[src/rtl/signed_add_arb_if.sv]
// rtl/signed_add_arb_if.sv - request/result bundle between two requesters, the shared add/sub arbiter and the result consumer
//
// Purpose: groups the two requester channels, the result channel and the
// completed-operation counter into one bundle.
// Modports:
//   master - requester/consumer side: drives reqN_valid/op/sgn/a/b and res_ready,
//            observes reqN_ready, res_valid/data/id/ovf and ops_cnt
//   slave  - arbiter side (signed_add_arb), the mirror image of master
// Parameters: W (operand/result width), CNT_W (ops_cnt width)

interface signed_add_arb_if #(
    parameter int W     = 4,
    parameter int CNT_W = 8
);
    logic             req0_valid;
    logic             req0_ready;
    logic             req0_op;
    logic             req0_sgn;
    logic [W-1:0]     req0_a;
    logic [W-1:0]     req0_b;

    logic             req1_valid;
    logic             req1_ready;
    logic             req1_op;
    logic             req1_sgn;
    logic [W-1:0]     req1_a;
    logic [W-1:0]     req1_b;

    logic             res_valid;
    logic             res_ready;
    logic [W-1:0]     res_data;
    logic             res_id;
    logic             res_ovf;
    logic [CNT_W-1:0] ops_cnt;

    modport master (
        output req0_valid, req0_op, req0_sgn, req0_a, req0_b,
        output req1_valid, req1_op, req1_sgn, req1_a, req1_b,
        output res_ready,
        input  req0_ready, req1_ready,
        input  res_valid, res_data, res_id, res_ovf, ops_cnt
    );

    modport slave (
        input  req0_valid, req0_op, req0_sgn, req0_a, req0_b,
        input  req1_valid, req1_op, req1_sgn, req1_a, req1_b,
        input  res_ready,
        output req0_ready, req1_ready,
        output res_valid, res_data, res_id, res_ovf, ops_cnt
    );
endinterface

[src/rtl/signed_add_arb.sv]
// rtl/signed_add_arb.sv - round-robin arbiter and sequencer for one shared signed/unsigned add/sub unit
//
// Purpose: accepts operations from two valid/ready requesters, grants the
// shared adder round-robin, computes one result at a time and holds it in a
// result register until the consumer takes it.
// Ports:
//   clk  - rising-edge clock
//   rst  - asynchronous active-high reset
//   bus  - signed_add_arb_if.slave: req0_*/req1_* request channels,
//          res_* result channel, ops_cnt completed-result counter
// Build option: SIGNED_ADD_ARB_SAT_EN - when defined, res_data is clamped to
//   the representable range whenever res_ovf is set; res_ovf is unchanged.

module signed_add_arb #(
    parameter int W     = 4,
    parameter int CNT_W = 8
) (
    input  logic              clk,
    input  logic              rst,
    signed_add_arb_if.slave   bus
);

    typedef enum logic [1:0] {
        IDLE,
        CALC,
        DONE
    } state_t;

    state_t           r_state;
    logic             r_last_grant;

    // Latched operation of the current grant
    logic             r_op;
    logic             r_sgn;
    logic [W-1:0]     r_a;
    logic [W-1:0]     r_b;
    logic             r_id;

    // Result register
    logic             r_res_valid;
    logic [W-1:0]     r_res_data;
    logic             r_res_id;
    logic             r_res_ovf;
    logic [CNT_W-1:0] r_ops_cnt;

    logic             w_can_grant;
    logic             w_gnt0;
    logic             w_gnt1;
    logic             w_any_gnt;
    logic             w_sel_op;
    logic             w_sel_sgn;
    logic [W-1:0]     w_sel_a;
    logic [W-1:0]     w_sel_b;

    logic [W:0]       w_sum;
    logic [W:0]       w_diff;
    logic [W-1:0]     w_raw;
    logic             w_ovf;
    logic [W-1:0]     w_result;

    // ------------------------------------------------------------------
    // Arbitration. A grant is only offered when the result register is
    // free or is being emptied this cycle, so a stalled consumer blocks
    // every new grant. On a tie the requester not served last wins.
    // ------------------------------------------------------------------
    always_comb begin
        w_can_grant = (r_state == IDLE) || ((r_state == DONE) && bus.res_ready);
        w_gnt0      = w_can_grant && bus.req0_valid &&
                      (!bus.req1_valid || r_last_grant);
        w_gnt1      = w_can_grant && bus.req1_valid &&
                      (!bus.req0_valid || !r_last_grant);
        w_any_gnt   = w_gnt0 || w_gnt1;
    end

    always_comb begin
        w_sel_op  = w_gnt1 ? bus.req1_op  : bus.req0_op;
        w_sel_sgn = w_gnt1 ? bus.req1_sgn : bus.req0_sgn;
        w_sel_a   = w_gnt1 ? bus.req1_a   : bus.req0_a;
        w_sel_b   = w_gnt1 ? bus.req1_b   : bus.req0_b;
    end

    // ------------------------------------------------------------------
    // Shared add/sub unit, evaluated on the latched operands at W+1 bits
    // so the carry/borrow is available as bit W.
    // ------------------------------------------------------------------
    always_comb begin
        w_sum  = {1'b0, r_a} + {1'b0, r_b};
        w_diff = {1'b0, r_a} - {1'b0, r_b};
        w_raw  = r_op ? w_diff[W-1:0] : w_sum[W-1:0];

        w_ovf = 1'b0;
        if (r_sgn) begin
            if (!r_op)
                w_ovf = (r_a[W-1] == r_b[W-1]) && (w_sum[W-1] != r_a[W-1]);
            else
                w_ovf = (r_a[W-1] != r_b[W-1]) && (w_diff[W-1] != r_a[W-1]);
        end else begin
            if (!r_op)
                w_ovf = w_sum[W];
            else
                w_ovf = (r_a < r_b);
        end

`ifdef SIGNED_ADD_ARB_SAT_EN
        w_result = w_raw;
        if (w_ovf) begin
            if (r_sgn)
                // Signed overflow always goes toward the sign of a
                w_result = r_a[W-1] ? {1'b1, {(W-1){1'b0}}} : {1'b0, {(W-1){1'b1}}};
            else if (!r_op)
                w_result = {W{1'b1}};
            else
                w_result = {W{1'b0}};
        end
`else
        w_result = w_raw;
`endif
    end

    // ------------------------------------------------------------------
    // Sequencer
    // ------------------------------------------------------------------
    always_ff @(posedge clk or posedge rst) begin
        if (rst) begin
            r_state      <= IDLE;
            r_last_grant <= 1'b1;
            r_op         <= 1'b0;
            r_sgn        <= 1'b0;
            r_a          <= '0;
            r_b          <= '0;
            r_id         <= 1'b0;
            r_res_valid  <= 1'b0;
            r_res_data   <= '0;
            r_res_id     <= 1'b0;
            r_res_ovf    <= 1'b0;
            r_ops_cnt    <= '0;
        end else begin
            case (r_state)
                IDLE: begin
                    if (w_any_gnt) begin
                        r_op         <= w_sel_op;
                        r_sgn        <= w_sel_sgn;
                        r_a          <= w_sel_a;
                        r_b          <= w_sel_b;
                        r_id         <= w_gnt1;
                        r_last_grant <= w_gnt1;
                        r_state      <= CALC;
                    end
                end

                CALC: begin
                    r_res_data  <= w_result;
                    r_res_id    <= r_id;
                    r_res_ovf   <= w_ovf;
                    r_res_valid <= 1'b1;
                    r_state     <= DONE;
                end

                DONE: begin
                    if (bus.res_ready) begin
                        r_ops_cnt   <= r_ops_cnt + CNT_W'(1);
                        r_res_valid <= 1'b0;
                        // Back-to-back: the next grant is taken in the same
                        // cycle the current result is handed off.
                        if (w_any_gnt) begin
                            r_op         <= w_sel_op;
                            r_sgn        <= w_sel_sgn;
                            r_a          <= w_sel_a;
                            r_b          <= w_sel_b;
                            r_id         <= w_gnt1;
                            r_last_grant <= w_gnt1;
                            r_state      <= CALC;
                        end else begin
                            r_state      <= IDLE;
                        end
                    end
                end

                default: r_state <= IDLE;
            endcase
        end
    end

    assign bus.req0_ready = w_gnt0;
    assign bus.req1_ready = w_gnt1;
    assign bus.res_valid  = r_res_valid;
    assign bus.res_data   = r_res_data;
    assign bus.res_id     = r_res_id;
    assign bus.res_ovf    = r_res_ovf;
    assign bus.ops_cnt    = r_ops_cnt;

endmodule

[src/flat_wrapper.sv]
// flat-port wrapper written by rule: the top's interface ports become plain ports
module signed_add_arb_flat 
#(
    parameter int W     = 4,
    parameter int CNT_W = 8
)
  (clk, rst, bus_req0_valid, bus_req0_op, bus_req0_sgn, bus_req0_a, bus_req0_b, bus_req1_valid, bus_req1_op, bus_req1_sgn, bus_req1_a, bus_req1_b, bus_res_ready, bus_req0_ready, bus_req1_ready, bus_res_valid, bus_res_data, bus_res_id, bus_res_ovf, bus_ops_cnt);
  signed_add_arb_if #(.W(W), .CNT_W(CNT_W)) bus_i ();
  input  logic clk;
  input  logic rst;
  input wire logic [$bits(bus_i.req0_valid)-1:0] bus_req0_valid;
  input wire logic [$bits(bus_i.req0_op)-1:0] bus_req0_op;
  input wire logic [$bits(bus_i.req0_sgn)-1:0] bus_req0_sgn;
  input wire logic [$bits(bus_i.req0_a)-1:0] bus_req0_a;
  input wire logic [$bits(bus_i.req0_b)-1:0] bus_req0_b;
  input wire logic [$bits(bus_i.req1_valid)-1:0] bus_req1_valid;
  input wire logic [$bits(bus_i.req1_op)-1:0] bus_req1_op;
  input wire logic [$bits(bus_i.req1_sgn)-1:0] bus_req1_sgn;
  input wire logic [$bits(bus_i.req1_a)-1:0] bus_req1_a;
  input wire logic [$bits(bus_i.req1_b)-1:0] bus_req1_b;
  input wire logic [$bits(bus_i.res_ready)-1:0] bus_res_ready;
  output wire logic [$bits(bus_i.req0_ready)-1:0] bus_req0_ready;
  output wire logic [$bits(bus_i.req1_ready)-1:0] bus_req1_ready;
  output wire logic [$bits(bus_i.res_valid)-1:0] bus_res_valid;
  output wire logic [$bits(bus_i.res_data)-1:0] bus_res_data;
  output wire logic [$bits(bus_i.res_id)-1:0] bus_res_id;
  output wire logic [$bits(bus_i.res_ovf)-1:0] bus_res_ovf;
  output wire logic [$bits(bus_i.ops_cnt)-1:0] bus_ops_cnt;
  assign bus_i.req0_valid = bus_req0_valid;
  assign bus_i.req0_op = bus_req0_op;
  assign bus_i.req0_sgn = bus_req0_sgn;
  assign bus_i.req0_a = bus_req0_a;
  assign bus_i.req0_b = bus_req0_b;
  assign bus_i.req1_valid = bus_req1_valid;
  assign bus_i.req1_op = bus_req1_op;
  assign bus_i.req1_sgn = bus_req1_sgn;
  assign bus_i.req1_a = bus_req1_a;
  assign bus_i.req1_b = bus_req1_b;
  assign bus_i.res_ready = bus_res_ready;
  assign bus_req0_ready = bus_i.req0_ready;
  assign bus_req1_ready = bus_i.req1_ready;
  assign bus_res_valid = bus_i.res_valid;
  assign bus_res_data = bus_i.res_data;
  assign bus_res_id = bus_i.res_id;
  assign bus_res_ovf = bus_i.res_ovf;
  assign bus_ops_cnt = bus_i.ops_cnt;
  signed_add_arb #(.W(W), .CNT_W(CNT_W)) u_core (.clk(clk), .rst(rst), .bus(bus_i));
endmodule
[config.mk]
export PLATFORM = asap7
export DESIGN_NAME = signed_add_arb_flat
export DESIGN_NICKNAME = d
export VERILOG_FILES = /design/src/rtl/signed_add_arb_if.sv /design/src/rtl/signed_add_arb.sv /design/src/flat_wrapper.sv
export SDC_FILE = /design/constraint.sdc
export NUM_CORES = 1
export LEC_CHECK = 0
export BUFFER_PORTS_ARGS = -buffer_cell BUFx2_ASAP7_75t_R
export CORE_ASPECT_RATIO = 1.1
export CORE_MARGIN = 1
export CORE_UTILIZATION = 53
export CORNER = TC
export DETAILED_ROUTE_END_ITERATION = 16
export GPL_ROUTABILITY_DRIVEN = 1
export PLACE_DENSITY_LB_ADDON = 0.08
export SKIP_CTS_REPAIR_TIMING = 1
export SYNTH_ARGS = -nofsm -noshare
export SYNTH_HDL_FRONTEND = slang
export SYNTH_SLANG_ARGS = --single-unit
[constraint.sdc]
# times in ps, capacitances in fF
create_clock -name clk -period 330 [get_ports clk]
set_clock_uncertainty 10 [all_clocks]
set_input_delay 33 -clock clk [delete_from_list [all_inputs] [get_ports clk]]
set_output_delay 33 -clock clk [all_outputs]
set_load 5 [all_outputs]
# Word level (Yosys, flattened, before mapping)
# Cells that the tools add are included.
# classes
addsub	3
reduce_logical	21
magnitude_cmp	1
eq_ne	8
muxes	32
# op_table
operator	n
4-bit two-way mux	7
4-bit case mux with 2 select lines	2
1-bit two-way mux	15
1-bit case mux with 2 select lines	5
8-bit by 1-bit adder with 8-bit output, second input constant	1
2-bit AND reduction	4
1-bit logical AND	7
2-bit case mux with 3 select lines	1
4-bit by 4-bit adder with 5-bit output	1
1-bit logical OR	4
4-bit < comparator	1
2-bit two-way mux	2
2-bit nonzero test	2
4-bit subtractor	1
1-bit logical NOT	3
1-bit inequality test	3
2-bit by 1-bit equality test with 1-bit output, second input constant	1
2-bit equality test, second input constant	1
2-bit logical NOT	1
2-bit by 1-bit inequality test with 1-bit output, second input constant	1
2-bit inequality test, second input constant	1
1-bit equality test	1
# totals
regBits	29
inputBits	25
elab_cells	77

# Logic depth before layout (Yosys ltp)
# Gate-level depths: netlist (run 1).
# logic_depth
depth_word	9
mapped_depth	8
mapped_depth_nobuf	8

# Worst setup path after synthesis (run 1)
# OpenSTA, ideal clock, no wires.
# synth_path
path_type	reg2reg
startpoint	register u_core.r_b[0]
endpoint	register u_core.r_res_ovf, in the netlist u_core.bus.res_ovf
arrival_ps	263.0
n_path_buf	0
path_slack_ps	29.6
path_stages_with_launch	9
synth_period_minus_slack_ps	300.4
cell_sequence	DFFASRHQNx1 INVx1 NAND2x1 FAx1 NOR2x1 AO211x2 AO221x1 AND4x1 AOI221x1
# synth_between
elab_chain_cells	5
word_cells_on_any_way	10
# synth_lines
element	line_no	text
start: declaration	signed_add_arb.sv:36	logic [W-1:0] r_b;
start signal: assignment	signed_add_arb.sv:144	r_b <= w_sel_b;
start signal: assignment	signed_add_arb.sv:169	r_b <= w_sel_b;
4-bit by 4-bit adder with 5-bit output / 4-bit subtractor (equally long branches)	signed_add_arb.sv:87, signed_add_arb.sv:88	
1-bit inequality test (on tied branches)	signed_add_arb.sv:94, signed_add_arb.sv:96	
1-bit logical AND (on tied branches)	signed_add_arb.sv:94, signed_add_arb.sv:96	
1-bit two-way mux	signed_add_arb.sv:93	if (!r_op)
1-bit two-way mux (*)	signed_add_arb.sv:92	if (r_sgn) begin
end signal: assignment	signed_add_arb.sv:154	r_res_ovf <= w_ovf;
end: declaration	signed_add_arb.sv:43	logic r_res_ovf;
# Mark *: on every way between the ends. The rest lies on a longest branch, timed or not.
# A chain may end at the register's enable or synchronous reset.

# Worst setup path in the final report (run 1)
# layout_path
startpoint	register u_core.r_state[1]
endpoint	output bus_req0_ready
# layout_between
elab_chain_cells	5
word_cells_on_any_way	6
# layout_lines
element	line_no	text
start: declaration	signed_add_arb.sv:29	state_t r_state;
start signal: assignment	signed_add_arb.sv:125	r_state <= IDLE;
start signal: assignment	signed_add_arb.sv:147	r_state <= CALC;
start signal: assignment	signed_add_arb.sv:156	r_state <= DONE;
2-bit equality test	signed_add_arb.sv:67	w_can_grant = (r_state == IDLE) || ((r_state == DONE) && bus.res_ready);
1-bit logical AND	signed_add_arb.sv:67	
1-bit logical OR (*)	signed_add_arb.sv:67	
1-bit logical AND (*) (2 in a row)	signed_add_arb.sv:68	w_gnt0 = w_can_grant && bus.req0_valid &&
end: declaration	flat_wrapper.sv:22	output wire logic [$bits(bus_i.req0_ready)-1:0] bus_req0_ready;
# Marks and branches as above.

==> results of run 1 <==
## registers in the layout (all words and copies together), names as in the netlist
register              count
u_core.r_last_grant       1
u_core.r_a                4
u_core.r_id               1
u_core.r_sgn              1
u_core.bus.res_id         1
u_core.bus.res_data       4
u_core.r_b                4
u_core.bus.res_ovf        1
u_core.r_state            2
u_core.bus.res_valid      1
u_core.bus.ops_cnt        8
u_core.r_op               1
## layer usage
metal | wire length [um] | part of all wire [%] | track usage (%)
M4 | 55 | 11 | 3.82
M3 | 242 | 49 | 15.1
M5 | 20 | 4.0 | 3.03
M6 | 0 | 0 | 0
M2 | 176 | 36 | 17.8
M7 | 0 | 0 | 0
## final timing paths
path,startpoint,end,slack [ps],depth (start not counted)
worst min-delay path,rst,u_core.bus.ops_cnt[5]$_DFFE_PP0P_,6,2
max in group asynchronous,rst,u_core.r_b[2]$_DFFE_PP0P_,215,3
min in group clk,bus_req1_valid,u_core.r_last_grant$_DFFE_PP1P_,8,3
worst max-delay path,u_core.r_state[1]$_DFFE_PP0P_,bus_req0_ready,11,4
worst min register to register,u_core.r_last_grant$_DFFE_PP1P_,u_core.r_last_grant$_DFFE_PP1P_,50,1
worst max register to register,u_core.r_state[1]$_DFFE_PP0P_,u_core.bus.ops_cnt[7]$_DFFE_PP0P_,32,5
## through the flow
| step | std cells | TNS [ps] |
|---|---|---|
| 2_1_floorplan | 191 | 0 |
| 3_3_place_gp | 282 | 0 |
| 3_5_place_dp | 282 | 0 |
| 4_1_cts | 290 | -40.4 |
| 5_1_grt | 316 | 0 |
| 6_report | 316 | 0 |
## cell type report
class                   count  area (um2)
well taps                  52        1.52
fillers                   232        12.6
multi-input cells          95        11.7
clock inverters             2       0.160
repair buffers             72        5.41
tie cells                  29        1.27
inverters                  31        1.37
flip-flops and latches     29        11.0
clock buffers               6       0.539
## cells by family after synthesis
family | share of synthesized area, %
AO/OA/AOI/OAI | 23.6
AND/OR/NAND/NOR | 16.0
buffers and inverters | 8.25
flip-flops | 44.4
XOR/XNOR | 5.95
adder cells (fa/ha/maj) | 1.65
other | 0.177
## cells in the mapped netlist
| master | n |
|---|---|
| OR4x1 | 3 |
| BUFx6f | 2 |
| OA222x2 | 2 |
| FAx1 | 2 |
| INVx2 | 1 |
| XNOR2x2 | 7 |
| OA211x2 | 4 |
| AO222x2 | 11 |
| AND2x2 | 6 |
| AND4x1 | 2 |
| XNOR2x1 | 2 |
| NOR3x1 | 2 |
| INVx1 | 30 |
| NOR2x1 | 4 |
| OAI21x1 | 3 |
| OR5x1 | 2 |
| OR3x1 | 7 |
| AO21x1 | 8 |
| AND3x1 | 4 |
| BUFx3 | 1 |
| OA21x2 | 5 |
| AO211x2 | 2 |
| TIEHIx1 | 1 |
| DFFASRHQNx1 | 29 |
| BUFx2 | 4 |
| AOI21x1 | 3 |
| OA31x2 | 1 |
| OR2x2 | 1 |
| NAND2x1 | 11 |
| AOI221x1 | 1 |
| AO221x1 | 2 |
## worst reg2reg max path: stages (launching register included)
cell and delay [ps]:
DFFASRHQNx1 82, BUFx3 31, OR3x1 35, OR5x1 64, OR4x1 48, XNOR2x1 14
## power by group
part	switching, mW	internal [mW]
logic	0.221	0.212
registers	0.0538	0.179
clock network	0.0384	0.0282
==> impl_metrics.csv, run 1 <==
group,metric,value,unit
timing,setup_ws,10.5,ps
route,routed_wl,495,um
critical_path,crit_arrival,276,ps
placed_design,dpl_worst_slack,33.2,ps
clock_network,root_buffer,"BUFx2",
finish,nets,290,
die,die_x,8.51,um
placed_design,place_hpwl,394,um
critical_path,max_stage_delay,80,ps
die,num_io_pins,42,
finish,fin_util,72.4,%
placed_design,place.gp.congestion,0.538,
status,outcome,"finished, final reports clean",
yosys,synthCells,163,
critical_path,path_common_cell,"NOR2x1",
clock_network,cts_made_buffers,5,
clock_network,cts_tree,"built",
route,wire_per_inst,1.57,um
route,route.vias.total,1936,
global_routing,grt_pass1_wl,792,um
finish,final_area,32.9,um2
min_path,hp-class,"in2async",
finish,diodes,0,
die,core,45.5,um2
route,first_pass_iters,3,
placed_design,portBuffers,41,
finish,final_common_cell,"BUFx2",
critical_path,crit_path_max_fanout,13,
finish,drive_gt1_share,45.8,%
timing,hold_viol,0,
yosys,ys_warn_count,1,
timing,max_freq,3130,MHz
clock_network,clk_latency,51,ps
die,start_util,54.4,%
critical_path,path_cells,"NOR2x1, NOR2x1, AND3x2, BUFx2",
critical_path,path_class,"reg2out",
power,finalPower,0.732,mW
finish,area_growth,33.1,%
power,ir_worst_vdd,4.09,mV
yosys,synth_area_leaders,"DFFASRHQNx1 (44%), AO222x2 (7.8%), INVx1 (5.3%), XNOR2x2 (4.5%), NAND2x1 (3.9%)",
die,rows,26,
route,ant_nets,0,
timing,finalCriticalPeriod,319,ps
clock_network,cts.path.max_buffers,2,
yosys,yosysTopAreaCell,"DFFASRHQNx1",
critical_path,critPathBufInv,1,
yosys,ys_types,31,
power,power.leakage,20.8,nW
route,route.detailed.drc,0,
die,die_height,9.17,um
timing,min_period_over_period,96.8,%
yosys,synth_top_area_share,44.4,%
global_routing,grt_max_degree,20,
global_routing,grt_pass1_vias,1708,
clock_network,clk_pin_slew_worst_paths,30,ps
die,die_area,78.0,um2
yosys,yosys_register_bits,29,
route,drtIter0Drc,30,
critical_path,critPathLaunchType,"register",
timing,slew_viol_final,0,
timing,hold_ws,5.76,ps
timing,finalSetupViolCount,0,
yosys,syn_avg_cell_area,0.152,um2
yosys,synth_area,24.7,um2
critical_path,slowest_stage,"DFFASRHQNx1",
critical_path,end_kind,"output port",
route,vias_per_cell,6.13,
yosys,seq_area_frac_synth,44.4,%
clock_network,cts.sinks,29,
power,power.density,22200,nW/um2
clock_network,htreeDepth,2,
timing,rsz0062_at_grt,"false",
global_routing,gr-total-overflow,0,
finish,final_cell_mix,"BUFx2 (66), INVx1 (30), DFFASRHQNx1 (29), TIEHIx1 (29)",
global_routing,track_usage,8.07,%
critical_path,required,287,ps
job,cap_violations,0,
critical_path,critical_path.top_delay_family,"simple AND/OR/NAND/NOR gates",
timing,tightestPinTransition,158,ps
timing,maxSlewHeadroom,50.6,%
placed_design,placed_area,30.2,um2
(Power assumes the default switching activity.)
==> run 2, diff against run 1 <==
--- a/config.mk
+++ b/config.mk
@@ -13,6 +13,7 @@
 export DETAILED_ROUTE_END_ITERATION = 16
 export GPL_ROUTABILITY_DRIVEN = 1
 export PLACE_DENSITY_LB_ADDON = 0.08
+export RECOVER_POWER = 100
 export SKIP_CTS_REPAIR_TIMING = 1
 export SYNTH_ARGS = -nofsm -noshare
 export SYNTH_HDL_FRONTEND = slang
==> constraint.sdc (replaced) <==
# times in ps, capacitances in fF
create_clock -name clk -period 395 [get_ports clk]
set_clock_uncertainty 10 [all_clocks]
set_input_delay 39.5 -clock clk [delete_from_list [all_inputs] [get_ports clk]]
set_output_delay 39.5 -clock clk [all_outputs]
set_load 5 [all_outputs]
==> run 2 against run 1 <==
Die area unchanged. Hold slack worse by 4.7 ps. Power down 20%. Clock power down 15%. Global-route usage down 0.23 points. Via count down 4.2%. Flip-flop and latch count unchanged. Wire length down 4.8%. Sequential share of layout area up 1.7 points. Register-to-register slack better by 43 ps.
==> impl_metrics.csv, run 2 (same netlist as run 1, synthesis figures left out) <==
group,metric,value,unit
route,routed_wl,471,um
finish,fin_util,69.0,%
timing,finalCriticalPeriod,359,ps
global_routing,grt_pass1_wl,764,um
power,finalPower,0.584,mW
min_path,hp-class,"in2async",
route,drtIter0Drc,49,
timing,setup_tns,0,ps
placed_design,portBuffers,41,
route,first_pass_iters,3,
critical_path,path_class,"reg2out",
critical_path,required,346,ps
critical_path,crit_path_max_fanout,11,
die,num_io_pins,42,
route,route.detailed.drc,0,
timing,max_freq,2780,MHz
finish,drive_gt1_share,40.8,%
finish,largest_register_ffs,8,
power,power.leakage,18.9,nW
power,power.density,18600,nW/um2
global_routing,grt_pass1_vias,1738,
clock_network,clk_pin_slew_worst_paths,28,ps
finish,nFillCells,241,
critical_path,ff2ff_setup_slack,75,ps
clock_network,cts.sinks,29,
die,core,45.5,um2
finish,final_cell_mix,"BUFx2 (58), INVx1 (31), DFFASRHQNx1 (29), TIEHIx1 (29)",
timing,slew_viol_final,0,
finish,final_common_cell,"BUFx2",
placed_design,placed_area,29.9,um2
finish,final_area,31.4,um2
placed_design,place.gp.congestion,0.536,
finish,diodes,0,
critical_path,reg2reg_from,"u_core.r_b[0]$_DFFE_PP0P_",
clock_network,clk_latency,51,ps
clock_network,cts.path.max_buffers,2,
timing,finalSetupViolCount,0,
critical_path,end_kind,"output port",
job,cap_violations,0,
global_routing,grtUsagem4,4.16,%
critical_path,critPathLaunchType,"register",
global_routing,grt_use_m2,17.1,%
status,outcome,"finished, final reports clean",
timing,min_period_over_period,90.9,%
clock_network,htreeDepth,2,
global_routing,m3_usage,14.5,%
global_routing,track_usage,7.83,%
die,die_x,8.51,um
global_routing,grt_max_degree,17,
die,die_area,78.0,um2
clock_network,cts_made_buffers,5,
timing,rsz0062_at_grt,"false",
route,vias_per_cell,6.24,
finish,area_growth,26.8,%
power,ir_worst_vdd,3.02,mV
die,start_util,54.4,%
timing,maxSlewHeadroom,62.1,%
timing,tightestPinTransition,121,ps
clock_network,root_buffer,"BUFx2",
finish,nets,271,
global_routing,busiest_layer,"M2",
die,die_height,9.17,um
route,route.vias.total,1854,
route,wire_per_inst,1.59,um
critical_path,r2r-end,"u_core.bus.res_ovf$_DFFE_PP0P_",
route,ant_nets,0,
critical_path,ff2ff_path_depth,8,
timing,hold_viol,0,
global_routing,gr-total-overflow,0,
critical_path,crit_arrival,310,ps
clock_network,cts_tree,"built",
placed_design,place_hpwl,375,um
die,rows,26,
## run 2: cell types whose count changed in the layout (fill, tap and decap cells not counted), sizes merged
| cell | before | now |
|---|---|---|
| BUF | 78 | 59 |
## run 2: critical path, cell delays in order (launching register included)
cell	delay [ps]
DFFASRHQNx1	87
NOR2x1	29
NOR2x1	26
NAND2x1	24
AOI21x1	48
BUFx2	43
## run 2: report_power, final
group | total [mW] | switching, mW | internal (mW) | leakage, nW
registers | 0.199 | 0.0495 | 0.150 | 5.14
logic | 0.328 | 0.172 | 0.155 | 13.0
clock network | 0.0567 | 0.0312 | 0.0255 | 0.801
## run 2: final cells by class
cell class                 instances  area, um2  share of cell area, %
multi-input combinational         95       11.7                   37.2
clock inverter                     2      0.146                  0.465
clock buffer                       6      0.569                   1.81
sequential                        29       11.0                   35.0
inverter                          31       1.36                   4.32
timing repair buffer              53       3.86                   12.3
tie                               29       1.27                   4.04
tap                               52       1.52                   4.83
## run 2: per-stage QoR
step                      worst slack [ps]  hold WS [ps]  std cells
after global routing                  19.4         0.110        297
after floorplan                       94.6          43.0        191
after CTS                             33.2         -1.45        286
after detailed placement              79.4          51.7        278
final                                 35.8          1.07        297
after global placement                86.2          50.4        278
## run 2: worst max-delay path by stage
stage          slack [ps]                        endpoint                          start
3_3_place_gp           86  u_core.bus.res_ovf$_DFFE_PP0P_      u_core.r_b[0]$_DFFE_PP0P_
6_report               36                  bus_req1_ready  u_core.r_state[1]$_DFFE_PP0P_
2_1_floorplan          95  u_core.bus.res_ovf$_DFFE_PP0P_      u_core.r_b[0]$_DFFE_PP0P_
3_5_place_dp           79  u_core.bus.res_ovf$_DFFE_PP0P_      u_core.r_b[0]$_DFFE_PP0P_
5_1_grt                19                  bus_req1_ready  u_core.r_state[1]$_DFFE_PP0P_
4_1_cts                33                  bus_req0_ready  u_core.r_state[1]$_DFFE_PP0P_
## run 2: metal layers
layer  routed length, um  part of all wire [%]
M6                     0                     0
M2                   163                    35
M4                    53                    11
M7                     0                     0
M3                   231                    49
M5                    22                   4.7
==> run 3, diff against run 2 <==
--- a/config.mk
+++ b/config.mk
@@ -5,8 +5,9 @@
 export SDC_FILE = /design/constraint.sdc
 export NUM_CORES = 1
 export LEC_CHECK = 0
+export ABC_AREA = 1
 export BUFFER_PORTS_ARGS = -buffer_cell BUFx2_ASAP7_75t_R
-export CORE_ASPECT_RATIO = 1.1
+export CORE_ASPECT_RATIO = 0.8
 export CORE_MARGIN = 1
 export CORE_UTILIZATION = 53
 export CORNER = TC
@@ -14,6 +15,7 @@
 export GPL_ROUTABILITY_DRIVEN = 1
 export PLACE_DENSITY_LB_ADDON = 0.08
 export RECOVER_POWER = 100
+export REMOVE_ABC_BUFFERS = 1
 export SKIP_CTS_REPAIR_TIMING = 1
 export SYNTH_ARGS = -nofsm -noshare
 export SYNTH_HDL_FRONTEND = slang
==> run 3 against run 2 <==
Sequential share of layout area down 2.0 points. Global-route usage down 0.81 points. Worst setup slack better by 38 ps. Sequential power is 4% lower. Combinational power is 14% higher. Highest routed layer unchanged. Wire length fell by 3.4%. Synthesized area rose by 12%. First-iteration DRC count down 76%. Maximum frequency increased by 12%. Critical path depth is the same. Final area increased by 5.9%.
==> impl_metrics.csv, run 3 <==
group,metric,value,unit
critical_path,worst-path-stages,5,
timing,slew_viol_final,0,
power,power.density,19000,nW/um2
critical_path,required,346,ps
clock_network,root_buffer,"BUFx2",
timing,max_freq,3120,MHz
finish,largest_register_ffs,8,
route,drtIter0Drc,12,
critical_path,end_kind,"output port",
finish,final_common_cell,"BUFx2",
critical_path,ff2ff_path_depth,9,
die,die_x,10.1,um
die,die_area,85.2,um2
yosys,ys_types,28,
yosys,ys_top_cells_by_count,"INVx1 (33), DFFASRHQNx1 (29), NOR2x1 (20)",
critical_path,slowest_stage,"DFFASRHQNx1",
yosys,synthArstFlopShare,100,%
placed_design,portBuffers,41,
yosys,ys_warn_count,1,
finish,area_growth,20.2,%
critical_path,crit_arrival,271,ps
clock_network,cts_tree,"built",
die,core,50.0,um2
power,ir_worst_vdd,6.13,mV
yosys,syn_avg_cell_area,0.135,um2
route,first_pass_iters,3,
power,pwr-share-seq,30.2,%
yosys,seq_area_frac_synth,39.8,%
status,outcome,"finished, final reports clean",
finish,nFillCells,294,
job,cap_violations,0,
timing,maxSlewHeadroom,44.2,%
global_routing,track_usage,7.02,%
finish,drive_gt1_share,33.0,%
die,num_io_pins,42,
yosys,synth_top_area_share,39.8,%
timing,rsz0062_at_grt,"false",
critical_path,critPathBufInv,2,
global_routing,grt_pass1_vias,1726,
yosys,synth_area,27.6,um2
power,finalPower,0.632,mW
route,vias_per_cell,5.75,
finish,diodes,0,
route,routed_wl,455,um
critical_path,crit_path_max_fanout,13,
timing,hold_viol,0,
placed_design,place.gp.congestion,0.511,
min_path,hp-class,"in2reg",
timing,finalCriticalPeriod,321,ps
finish,final_cell_mix,"BUFx2 (48), INVx1 (36), DFFASRHQNx1 (29), TIEHIx1 (29), NOR2x1 (20)",
finish,seq_area,11.0,um2
yosys,yosysTopAreaCell,"DFFASRHQNx1",
route,ant_nets,0,
critical_path,path_cells,"OAI21x1, NOR2x1, NAND2x1, INVx1, BUFx2",
die,die_height,8.46,um
global_routing,grt_pass1_wl,763,um
yosys,synthFlopType,"DFFASRHQNx1",
clock_network,htreeDepth,2,
power,switching_share,46.4,%
clock_network,cts.sinks,29,
critical_path,critical_path.top_delay_family,"flip-flops",
route,route.detailed.drc,0,
yosys,synth_area_leaders,"DFFASRHQNx1 (40%), NOR2x1 (6.3%), OAI21x1 (5.9%), INVx1 (5.2%), XOR2x2 (5.2%)",
timing,min_period_over_period,81.2,%
die,rows,23,
clock_network,cts.path.max_buffers,2,
critical_path,path_class,"reg2out",
power,power.leakage,20.9,nW
finish,nets,302,
global_routing,gr-total-overflow,0,
route,wire_per_inst,1.41,um
critical_path,max_stage_delay,78,ps
timing,tightestPinTransition,178,ps
yosys,yosys_register_bits,29,
timing,finalSetupViolCount,0,
global_routing,grt_max_degree,22,
critical_path,critPathLaunchType,"register",
yosys,yosysMostFrequentCell,"INVx1",
placed_design,place_hpwl,368,um
timing,setup_tns,0,ps
die,start_util,55.3,%
power,power.internal,0.339,mW
power,p_clk_share,10.7,%
power,p_switching,0.293,mW
finish,multiInputGateArea,13.8,um2
power,power_frac_comb,59.1,%
clock_network,clk_latency,51,ps
yosys,synthCells,205,
clock_network,clk_pin_slew_worst_paths,29,ps
clock_network,cts_made_buffers,5,
route,route.vias.total,1853,
min_path,whs_path_depth,3,
run 3: cell types whose count changed in the layout (fill, tap and decap cells not counted), moves of 4 or more:
cell	previous run	this run
AND2x2	6	15
OAI21x1	3	14
AO21x2	0	7
XOR2x2	0	9
OA21x2	5	1
AO222x2	11	0
BUFx2	58	48
AO21x1	8	13
OA211x2	4	0
INVx1	31	36
NOR2x1	4	20
XNOR2x2	7	1
AO22x1	0	10
run 3: cell type report:
class	instances	share of cell area, %
Clock buffer	7	2.33
Clock inverter	1	0.263
Inverter	38	5.09
Multi-Input combinational cell	127	41.4
Sequential cell	29	33.1
Tap cell	46	4.04
Tie cell	29	3.82
Timing Repair Buffer	45	9.96
run 3: logic make-up (layout without fill, tap and decap cells):
kind of cell / count (synthesis) / in the layout / share of synthesized area (%)
and+or+nand+nor: 60 / 60 / 20.6
adders and majority gates: 2 / 2 / 1.48
AOI/OAI and AO/OA: 55 / 55 / 22.4
other: 1 / 29 / 0.158
buffers and inverters: 48 / 91 / 9.86
xor gates and xnor gates: 10 / 10 / 5.80
DFF: 29 / 29 / 39.8
run 3: metal layers:
layer	wire [um]	track usage [%]	part of all wire, %
M2	198	17.3	44
M3	186	11.8	41
M4	56	3.89	12
M5	13	1.71	2.9
M6	0	0	0
M7	0	0	0
run 3: worst register-to-register path, stage delays in order (launching register included):
cell and delay [ps]:
DFFASRHQNx1 80, INVx1 36, NAND2x1 27, FAx1 40
OAI21x1 22, NAND3x1 21, AOI21x1 13, AOI21x1 16
OAI21x1 18, NAND2x2 12
run 3: stage by stage:
step                setup slack [ps]  util [%]  cells  area, um2  hold WS (ps)
floorplan                       96.9         -    223       27.9          38.7
global placement                 103      65.2    314       32.6          46.5
detailed placement               103      65.2    314       32.6          47.6
CTS                             89.4      66.9    322       33.4          3.79
global route                    63.5      66.5    322       33.2          1.35
finish                          74.2      66.5    322       33.2          4.15
run 3: power by group through the flow:
stage / sequential, mW / clock (mW) / combinational, mW
final: 0.191 / 0.0678 / 0.374
after global routing: 0.194 / 0.0707 / 0.391
after CTS: 0.192 / 0.0685 / 0.377
after detailed placement: 0.195 / 0 / 0.376
after global placement: 0.194 / 0 / 0.374
after floorplan: 0.193 / 0 / 0.318
run 3: path summary, 6_finish.rpt:
path	startpoint	endpoint	slack (ps)
min in group asynchronous	rst	u_core.bus.ops_cnt[6]$_DFFE_PP0P_	17
worst min register to register	u_core.bus.res_data[1]$_DFFE_PP0P_	u_core.bus.res_data[1]$_DFFE_PP0P_	45
worst max-delay path	u_core.r_state[1]$_DFFE_PP0P_	bus_req1_ready	74
worst max register to register	u_core.r_b[0]$_DFFE_PP0P_	u_core.bus.res_ovf$_DFFE_PP0P_	84
max in group asynchronous	rst	u_core.r_b[0]$_DFFE_PP0P_	262
worst min-delay path	bus_res_ready	u_core.r_state[1]$_DFFE_PP0P_	4
